$ cat src/rtl/fios_pkg.sv
// Shared types for the FIOS operand server: word width, FSM states and load targets.
package fios_pkg;
    localparam int WORD_W = 17;

    typedef enum logic [1:0] {IDLE, LOAD, RUN, DONE} opsrv_state_t;
    typedef enum logic [1:0] {SEL_A, SEL_B, SEL_P, SEL_NONE} load_sel_t;
endpackage

$ cat src/rtl/fios_word_ram.sv
// Word buffer with one synchronous write port and one asynchronous read port that
// returns RD_WORDS consecutive words from a base address (words past DEPTH read 0).
module fios_word_ram
    import fios_pkg::*;
#(
    parameter int DEPTH    = 8,
    parameter int AW       = 4,
    parameter int RD_WORDS = 1
) (
    input  logic                       clk_i,
    input  logic                       we_i,
    input  logic [AW-1:0]              waddr_i,
    input  logic [WORD_W-1:0]          wdata_i,
    input  logic [AW-1:0]              raddr_i,
    output logic [RD_WORDS*WORD_W-1:0] rdata_o
);
    localparam int MW = (DEPTH > 1) ? $clog2(DEPTH) : 1;

    logic [WORD_W-1:0] mem [DEPTH];

    always_ff @(posedge clk_i) begin
        if (we_i && (int'(waddr_i) < DEPTH)) begin
            mem[waddr_i[MW-1:0]] <= wdata_i;
        end
    end

    always_comb begin
        rdata_o = '0;
        for (int j = 0; j < RD_WORDS; j++) begin
            if (int'(raddr_i) + j < DEPTH) begin
                rdata_o[j*WORD_W +: WORD_W] = mem[MW'(int'(raddr_i) + j)];
            end
        end
    end
endmodule

$ cat src/rtl/fios_operand_server.sv
// Host-facing operand/result buffer for the FIOS multiplier port set.
// Optional push-count checking on err_o is built with FIOS_OPSRV_PUSH_CHECK_EN.
module fios_operand_server
    import fios_pkg::*;
#(
    parameter int s     = 8,
    parameter int PE_NB = 8
) (
    input  logic                    clock_i,
    input  logic                    reset_i,
    input  logic                    load_valid_i,
    input  logic [1:0]              load_sel_i,
    input  logic [WORD_W-1:0]       load_data_i,
    output logic                    load_ready_o,
    input  logic                    go_i,
    output logic                    busy_o,
    output logic                    start_o,
    output logic [PE_NB*WORD_W-1:0] a_o,
    input  logic                    a_shift_i,
    output logic [WORD_W-1:0]       b_o,
    input  logic                    b_fetch_i,
    output logic [WORD_W-1:0]       p_o,
    input  logic                    p_fetch_i,
    input  logic [WORD_W-1:0]       res_i,
    input  logic                    res_push_i,
    input  logic                    done_i,
    output logic                    res_valid_o,
    input  logic                    res_rd_i,
    output logic [WORD_W-1:0]       res_data_o,
    output logic                    err_o
);
    localparam int A_GROUPS = (s + PE_NB - 1) / PE_NB;
    localparam int IDX_W    = $clog2(s + 1);
    localparam logic [IDX_W-1:0] S_IDX    = IDX_W'(s);
    localparam logic [IDX_W-1:0] LAST_IDX = IDX_W'(s - 1);
    localparam logic [IDX_W-1:0] LAST_GRP = IDX_W'(A_GROUPS - 1);

    opsrv_state_t state_q, state_d;
    logic [IDX_W-1:0] a_ld_q, a_ld_d, b_ld_q, b_ld_d, p_ld_q, p_ld_d;
    logic [IDX_W-1:0] grp_q, grp_d, b_idx_q, b_idx_d, p_idx_q, p_idx_d;
    logic [IDX_W-1:0] push_q, push_d, rd_idx_q, rd_idx_d;
    logic             start_q, start_d;
    logic [PE_NB*WORD_W-1:0] a_q, a_d;
    logic [IDX_W-1:0] a_base;
    logic [WORD_W-1:0] b_rd, p_rd, r_rd;
    logic a_we, b_we, p_we, r_we;
    logic load_hit, go_accept;
    load_sel_t sel;

    assign sel       = load_sel_t'(load_sel_i);
    assign load_hit  = load_valid_i && (sel != SEL_NONE);
    assign go_accept = (state_q != RUN) && go_i &&
                       (a_ld_q == S_IDX) && (b_ld_q == S_IDX) && (p_ld_q == S_IDX);

    always_comb begin
        state_d  = state_q;
        a_ld_d   = a_ld_q;
        b_ld_d   = b_ld_q;
        p_ld_d   = p_ld_q;
        grp_d    = grp_q;
        b_idx_d  = b_idx_q;
        p_idx_d  = p_idx_q;
        push_d   = push_q;
        rd_idx_d = rd_idx_q;
        start_d  = 1'b0;
        a_we     = 1'b0;
        b_we     = 1'b0;
        p_we     = 1'b0;
        r_we     = 1'b0;
        case (state_q)
            RUN: begin
                if (a_shift_i) grp_d   = (grp_q == LAST_GRP)   ? '0 : grp_q + 1'b1;
                if (b_fetch_i) b_idx_d = (b_idx_q == LAST_IDX) ? '0 : b_idx_q + 1'b1;
                if (p_fetch_i) p_idx_d = (p_idx_q == LAST_IDX) ? '0 : p_idx_q + 1'b1;
                if (res_push_i && (push_q != S_IDX)) begin
                    r_we   = 1'b1;
                    push_d = push_q + 1'b1;
                end
                if (done_i) state_d = DONE;
            end
            default: begin
                if ((state_q == DONE) && res_rd_i) begin
                    rd_idx_d = (rd_idx_q == LAST_IDX) ? '0 : rd_idx_q + 1'b1;
                end
                // Load indices saturate at s so surplus words never overwrite.
                if (load_hit) begin
                    state_d  = LOAD;
                    rd_idx_d = '0;
                    case (sel)
                        SEL_A: if (a_ld_q != S_IDX) begin a_we = 1'b1; a_ld_d = a_ld_q + 1'b1; end
                        SEL_B: if (b_ld_q != S_IDX) begin b_we = 1'b1; b_ld_d = b_ld_q + 1'b1; end
                        SEL_P: if (p_ld_q != S_IDX) begin p_we = 1'b1; p_ld_d = p_ld_q + 1'b1; end
                        default: ;
                    endcase
                end
                if (go_accept) begin
                    state_d  = RUN;
                    start_d  = 1'b1;
                    a_ld_d   = '0;
                    b_ld_d   = '0;
                    p_ld_d   = '0;
                    grp_d    = '0;
                    b_idx_d  = '0;
                    p_idx_d  = '0;
                    push_d   = '0;
                    rd_idx_d = '0;
                end
            end
        endcase
    end

    // a_o is fetched with the next group index so it is ready in the start_o cycle.
    assign a_base = IDX_W'(int'(grp_d) * PE_NB);

    always_ff @(posedge clock_i) begin
        if (reset_i) begin
            state_q  <= IDLE;
            a_ld_q   <= '0;
            b_ld_q   <= '0;
            p_ld_q   <= '0;
            grp_q    <= '0;
            b_idx_q  <= '0;
            p_idx_q  <= '0;
            push_q   <= '0;
            rd_idx_q <= '0;
            start_q  <= 1'b0;
        end else begin
            state_q  <= state_d;
            a_ld_q   <= a_ld_d;
            b_ld_q   <= b_ld_d;
            p_ld_q   <= p_ld_d;
            grp_q    <= grp_d;
            b_idx_q  <= b_idx_d;
            p_idx_q  <= p_idx_d;
            push_q   <= push_d;
            rd_idx_q <= rd_idx_d;
            start_q  <= start_d;
        end
    end

    always_ff @(posedge clock_i) begin
        a_q <= a_d;
    end

    fios_word_ram #(.DEPTH(s), .AW(IDX_W), .RD_WORDS(PE_NB)) u_a_ram (
        .clk_i(clock_i), .we_i(a_we), .waddr_i(a_ld_q), .wdata_i(load_data_i),
        .raddr_i(a_base), .rdata_o(a_d)
    );
    fios_word_ram #(.DEPTH(s), .AW(IDX_W), .RD_WORDS(1)) u_b_ram (
        .clk_i(clock_i), .we_i(b_we), .waddr_i(b_ld_q), .wdata_i(load_data_i),
        .raddr_i(b_idx_q), .rdata_o(b_rd)
    );
    fios_word_ram #(.DEPTH(s), .AW(IDX_W), .RD_WORDS(1)) u_p_ram (
        .clk_i(clock_i), .we_i(p_we), .waddr_i(p_ld_q), .wdata_i(load_data_i),
        .raddr_i(p_idx_q), .rdata_o(p_rd)
    );
    fios_word_ram #(.DEPTH(s), .AW(IDX_W), .RD_WORDS(1)) u_res_ram (
        .clk_i(clock_i), .we_i(r_we), .waddr_i(push_q), .wdata_i(res_i),
        .raddr_i(rd_idx_q), .rdata_o(r_rd)
    );

`ifdef FIOS_OPSRV_PUSH_CHECK_EN
    logic err_q, err_d;

    always_comb begin
        err_d = err_q;
        if (go_accept) err_d = 1'b0;
        if ((state_q == RUN) && done_i && (push_d != S_IDX)) err_d = 1'b1;
        if ((state_q != RUN) && res_push_i) err_d = 1'b1;
    end

    always_ff @(posedge clock_i) begin
        if (reset_i) err_q <= 1'b0;
        else         err_q <= err_d;
    end

    assign err_o = err_q;
`else
    assign err_o = 1'b0;
`endif

    assign start_o      = start_q;
    assign busy_o       = (state_q == RUN);
    assign load_ready_o = (state_q != RUN);
    assign res_valid_o  = (state_q == DONE);
    assign a_o          = a_q;
    assign b_o          = b_rd;
    assign p_o          = p_rd;
    assign res_data_o   = r_rd;
endmodule

$ cat config.mk
export PLATFORM = ihp-sg13g2
export DESIGN_NAME = fios_operand_server
export DESIGN_NICKNAME = d
export VERILOG_FILES = /design/src/rtl/fios_pkg.sv /design/src/rtl/fios_word_ram.sv /design/src/rtl/fios_operand_server.sv
export SDC_FILE = /design/constraint.sdc
export NUM_CORES = 1
export LEC_CHECK = 0
export ABC_AREA = 1
export CAP_MARGIN = 20
export CORE_MARGIN = 20
export CORE_UTILIZATION = 40
export CTS_BUF_LIST = sg13g2_buf_2 sg13g2_buf_4 sg13g2_buf_8
export CTS_CLUSTER_DIAMETER = 40
export DETAILED_ROUTE_END_ITERATION = 8
export DONT_BUFFER_PORTS = 1
export GPL_TIMING_DRIVEN = 0
export MAX_ROUTING_LAYER = Metal4
export PLACE_DENSITY_LB_ADDON = 0.15
export SETUP_SLACK_MARGIN = 0.02
export SLEW_MARGIN = 10
export SYNTH_ARGS = -nofsm -noshare
export SYNTH_HDL_FRONTEND = slang
export SYNTH_SLANG_ARGS = --single-unit
$ cat constraint.sdc
create_clock -name clock_i -period 1.7 [get_ports clock_i]
set_input_delay 0.085 -clock clock_i [delete_from_list [all_inputs] [get_ports clock_i]]
set_output_delay 0.085 -clock clock_i [all_outputs]
set_load 0.01 [all_outputs]
==> flow_summary.html <==
<table>
<tr><th>Metric</th><th>Value</th></tr>
<tr><th colspan="2">Clock tree</th></tr>
<tr><td>Number of buffers added by the clock tree synthesis step</td><td>207</td></tr>
<tr><td>Clock tree sinks</td><td>a little over 700</td></tr>
<tr><td>Number of buffers between clock root and the deepest sink</td><td>4</td></tr>
<tr><td>Clk Tree Root Cell</td><td>buf_8</td></tr>
<tr><td>Clock slew at reported path FFs</td><td>~30 ps</td></tr>
<tr><td>H-tree level count</td><td>5</td></tr>
<tr><td>Insertion delay of the later-clocked pin in the worst-skew pair</td><td>460 ps</td></tr>
<tr><td>CTS tree</td><td>built</td></tr>
<tr><th colspan="2">Synthesis</th></tr>
<tr><td>Cell types with the largest area share after synthesis</td><td>dfrbpq_1 60%, o21ai_1 11%, nand2_1 7.5%, buf_4 2.8%, a21oi_1 2.8%</td></tr>
<tr><td>Synth Register Bits</td><td>roughly 720</td></tr>
<tr><td>Sequential fraction of the synthesis area</td><td>59.9%</td></tr>
<tr><td>Number of different library cells in the post-synthesis netlist</td><td>33</td></tr>
<tr><td>Ys Warns</td><td>1</td></tr>
<tr><td>Dominant synthesized flop cell</td><td>dfrbpq_1</td></tr>
<tr><td>Top cell type by total area after synthesis</td><td>dfrbpq_1</td></tr>
<tr><td>Post-Syn Area per Cell</td><td>17.9 um2</td></tr>
<tr><td>Area share of the leading cell type in the synthesized netlist</td><td>59.9%</td></tr>
<tr><td>Gate count after technology mapping</td><td>about 3.3k</td></tr>
<tr><td>Post-synth design cell area</td><td>approximately 0.06 mm2</td></tr>
<tr><th colspan="2">Setup path</th></tr>
<tr><td>Crit Reg-Reg Startpoint</td><td>state_q[0]</td></tr>
<tr><td>Arrival time at the worst endpoint</td><td>1980 ps</td></tr>
<tr><td>Type of the setup path with the least slack</td><td>reg -&gt; reg</td></tr>
<tr><td>Sequence of cells on the critical path</td><td>inv_2 -&gt; nand2_2 -&gt; buf_8 -&gt; buf_16 -&gt; nand2_2 -&gt; nor2_2 -&gt; nand2_2 -&gt; buf_8 -&gt; buf_16 -&gt; nand2_2 -&gt; o21ai_1 -&gt; o21ai_1 -&gt; buf_4 -&gt; buf_16 -&gt; buf_16 -&gt; buf_16 -&gt; buf_16 -&gt; and2_2</td></tr>
<tr><td>Worst Setup End Kind</td><td>flip-flop</td></tr>
<tr><td>FF-to-FF End</td><td>a_o[107]</td></tr>
<tr><td>Biggest cell delay along the critical path</td><td>190 ps</td></tr>
<tr><td>Critical path launch point type</td><td>flip-flop</td></tr>
<tr><td>Length in cells of the worst reg-to-reg path</td><td>18</td></tr>
<tr><td>Internal reg-to-reg setup slack</td><td>40 ps</td></tr>
<tr><td>Worst-path maximum fanout</td><td>8</td></tr>
<tr><td>Data required time at the worst endpoint</td><td>roughly 2000 ps</td></tr>
<tr><td>Most frequent CP cell</td><td>buf_16</td></tr>
<tr><td>Critical Path Slowest Stage Cell</td><td>dfrbpq_1</td></tr>
<tr><th colspan="2">STA</th></tr>
<tr><td>Post-layout minimum cycle time</td><td>1660 ps</td></tr>
<tr><td>Final hold violation count</td><td>0</td></tr>
<tr><td>Post-Route Setup TNS</td><td>0 ps</td></tr>
<tr><td>Worst-margin pin slew</td><td>472 ps</td></tr>
<tr><td>Max-fanout violation count</td><td>1</td></tr>
<tr><td>Slew HR</td><td>81.2%</td></tr>
<tr><td>Fraction of the cycle the final worst path needs</td><td>97.5%</td></tr>
<tr><td>Final hold slack</td><td>30.6 ps</td></tr>
<tr><td>Final setup violation count</td><td>0</td></tr>
<tr><td>Maximum frequency from static timing analysis</td><td>between 600 and 700 MHz</td></tr>
<tr><td>Setup repair after global routing missed its margin</td><td>true</td></tr>
<tr><td>Maximum clock skew at final layout</td><td>21.6 ps</td></tr>
<tr><td>Max Slew Vio Count</td><td>0</td></tr>
<tr><th colspan="2">Route</th></tr>
<tr><td>Final routed DRC violation total</td><td>0</td></tr>
<tr><td>First-pass iteration count of the detailed router</td><td>4</td></tr>
<tr><td>Detailed-route wire length per cell</td><td>31.9 um</td></tr>
<tr><td>Total routed wirelength</td><td>~150000 um</td></tr>
<tr><td>Initial drt markers</td><td>1344</td></tr>
<tr><td>Mean number of vias per cell</td><td>5.50</td></tr>
<tr><td>Count of nets left with antenna violations after detail routing</td><td>0</td></tr>
<tr><td>Total number of vias</td><td>25.7k</td></tr>
<tr><th colspan="2">GRT</th></tr>
<tr><td>Pin count of the biggest net entering global routing</td><td>17</td></tr>
<tr><td>Global-route usage over all layers</td><td>14.5%</td></tr>
<tr><td>GRT Residual Overflow</td><td>0</td></tr>
<tr><td>Antenna violations before repair</td><td>0</td></tr>
<tr><td>Wire length of the first global-routing pass</td><td>213000 um</td></tr>
<tr><td>Vias in the first global route</td><td>26.5k</td></tr>
<tr><th colspan="2">Pwr</th></tr>
<tr><td>IR drop worst, VDD</td><td>11.5 mV</td></tr>
<tr><td>Static power due to leakage</td><td>4910 nW</td></tr>
<tr><td>Total power divided by cell area</td><td>574 mW/mm2</td></tr>
<tr><td>Overall power of the completed layout</td><td>43.3 mW</td></tr>
<tr><th colspan="2">Place</th></tr>
<tr><td>Half-perimeter wire length after detailed placement</td><td>114000 um</td></tr>
<tr><td>Buffers on Ports</td><td>0</td></tr>
<tr><td>Routability congestion estimate</td><td>0.646</td></tr>
<tr><td>DP Cell Count</td><td>4270</td></tr>
<tr><th colspan="2">Layout</th></tr>
<tr><td>Share of final-layout standard cells stronger than drive strength 1</td><td>16.5%</td></tr>
<tr><td>Synthesis-to-layout area growth</td><td>27.6%</td></tr>
<tr><td>Final standard cell utilization of the core</td><td>about half</td></tr>
<tr><td>Final non-filler cell total</td><td>~4.7k</td></tr>
<tr><td>Count of nets after finishing</td><td>4602</td></tr>
<tr><td>Fillcell total</td><td>8292</td></tr>
<tr><th colspan="2">Floorplanning</th></tr>
<tr><td>Initial Utilization</td><td>40.4%</td></tr>
<tr><td>Number of rows in the core area</td><td>101</td></tr>
<tr><td>Die span in x</td><td>425 um</td></tr>
<tr><td>Vertical die dimension</td><td>about 420 um</td></tr>
<tr><td>Core region area</td><td>0.147 mm2</td></tr>
<tr><td>Total number of tap cells</td><td>0</td></tr>
<tr><td>Die Footprint</td><td>between 0.15 and 0.2 mm2</td></tr>
<tr><td>Number of I/O pins</td><td>238</td></tr>
<tr><th colspan="2">Hold path</th></tr>
<tr><td>Hold path start</td><td>load_data_i[7]</td></tr>
<tr><td>Worst-case hold path end point</td><td>u_p_ram.mem[3][7]</td></tr>
<tr><td>Min-delay worst type</td><td>in -&gt; reg</td></tr>
<tr><td>Count of cells along the worst hold path</td><td>3</td></tr>
<tr><th colspan="2">Run</th></tr>
<tr><td># Max-Cap Violations</td><td>0</td></tr>
<tr><th colspan="2">Run status</th></tr>
<tr><td>Violated checks</td><td>max-fanout violations</td></tr>
<tr><td>Result of the run</td><td>complete, but fails checks</td></tr>
</table>
worst max path at each step:
stage / from / endpoint / slack (ps) / cells after the start
after detailed placement: state_q[0] / a_o[107] / -1310 / 18
final: state_q[0] / a_o[107] / 40 / 18
after floorplan: b_ld_q[1] / a_o[105] / 470 / 13
after global routing: flip-flop / b_o[6] / -60 / 9
after CTS: flip-flop / b_o[11] / -7 / 10
after global placement: a_ld_q[2] / u_a_ram.mem[7][10] / 180 / 10
sequential cells by signal, indices dropped and copies added (netlist names), named ones only:
| name | cells |
|---|---|
| u_b_ram.mem | 136 |
| p_ld_q | 4 |
| a_ld_q | 4 |
| rd_idx_q | 4 |
| a_o | 136 |
| b_idx_q | 4 |
| u_p_ram.mem | 136 |
| p_idx_q | 4 |
| u_a_ram.mem | 136 |
| state_q | 2 |
| u_res_ram.mem | 136 |
| b_ld_q | 4 |
| grp_q | 4 |
| push_q | 4 |
| start_o | 1 |
placed cells by master, fill, tap and decap left out, types with 11 or more instances in the layout:
master         netlist  layout
inv_1              183     219
nand2_2             95      98
a21oi_2              1      56
inv_4                1      16
mux2_1              51      51
nand2b_1            52      52
a21oi_1            181     126
buf_4              115     141
nor2_2              10      11
buf_16              18      44
dlygate4sd3_1        0      43
tiehi                1     724
buf_2               31      62
dfrbpq_1           724     720
nand2_1            612     609
nand3_1             30      30
and2_1             139     138
nand4_1             51      51
o21ai_1            698     698
buf_8               17     294
a22oi_1             51      51
nor3_1              13      13
buf_1              122     264
inv_2                6      36
nor2_1              87      86
stage by stage:
step / setup slack [ps] / cell area [um2]
2_1_floorplan: 471 / 64500
3_3_place_gp: 176 / 64500
3_5_place_dp: -1310 / 66200
4_1_cts: -6.59 / 74400
5_1_grt: -58.1 / 75500
6_report: 43.0 / 75600
synth_stat cells, types with 13 or more instances:
| cell type | count |
|---|---|
| a21oi_1 | 181 |
| a22oi_1 | 51 |
| and2_1 | 139 |
| buf_1 | 122 |
| buf_16 | 18 |
| buf_2 | 31 |
| buf_4 | 115 |
| buf_8 | 17 |
| dfrbpq_1 | 724 |
| inv_1 | 183 |
| mux2_1 | 51 |
| nand2_1 | 612 |
| nand2_2 | 95 |
| nand2b_1 | 52 |
| nand3_1 | 30 |
| nand4_1 | 51 |
| nor2_1 | 87 |
| nor3_1 | 13 |
| o21ai_1 | 698 |
layer usage:
| layer | vias to the layer above | GRT usage (%) | routed length [um] |
|---|---|---|---|
| Metal1 | 13400 | - | - |
| Metal5 | - | - | 0 |
| Metal3 | 497 | 17.4 | 68000 |
| Metal4 | 0 | 0.133 | 3510 |
| Metal2 | 11800 | 25.1 | 77600 |
critical path: cells and delay by family (launching register included):
kind                   cells  cell delay [ps]
AO/OA/AOI/OAI              2              150
flip-flops                 1              190
AND/OR/NAND/NOR            6              350
buffers and inverters     10              850
area by class of cell:
cell class | count | area [um2] | area share, %
buffer | 301 | 4480 | 5.93
clock buffer | 234 | 5520 | 7.30
tie | 725 | 5260 | 6.96
inverter | 190 | 1090 | 1.45
clock inverter | 84 | 588 | 0.778
multi-input combinational | 2094 | 19000 | 25.1
antenna | 4 | 21.8 | 0.0288
timing repair buffer | 313 | 4150 | 5.50
sequential | 724 | 35500 | 46.9
where the power goes:
part	internal [mW]	switching, mW	total (mW)
sequential	24.7	0.528	25.2
combinational	0.746	1.24	1.99
clock	10.3	5.81	16.1
what timing repair did:
item,in CTS,in global routing
resized for setup,225,140
hold buffers,43,0
hold endpoints to repair,209,0
pin swaps,31,55
setup buffers,15,23
setup endpoints to repair,675,380
cell families after synthesis:
family | synth area share (%)
simple gates | 15.3
other cells | 0.0245
mux | 1.56
xor+xnor | 0.147
flops | 59.9
compound gates | 14.4
buf+inv | 8.62
No activity file was read; power rests on OpenSTA's default activity.
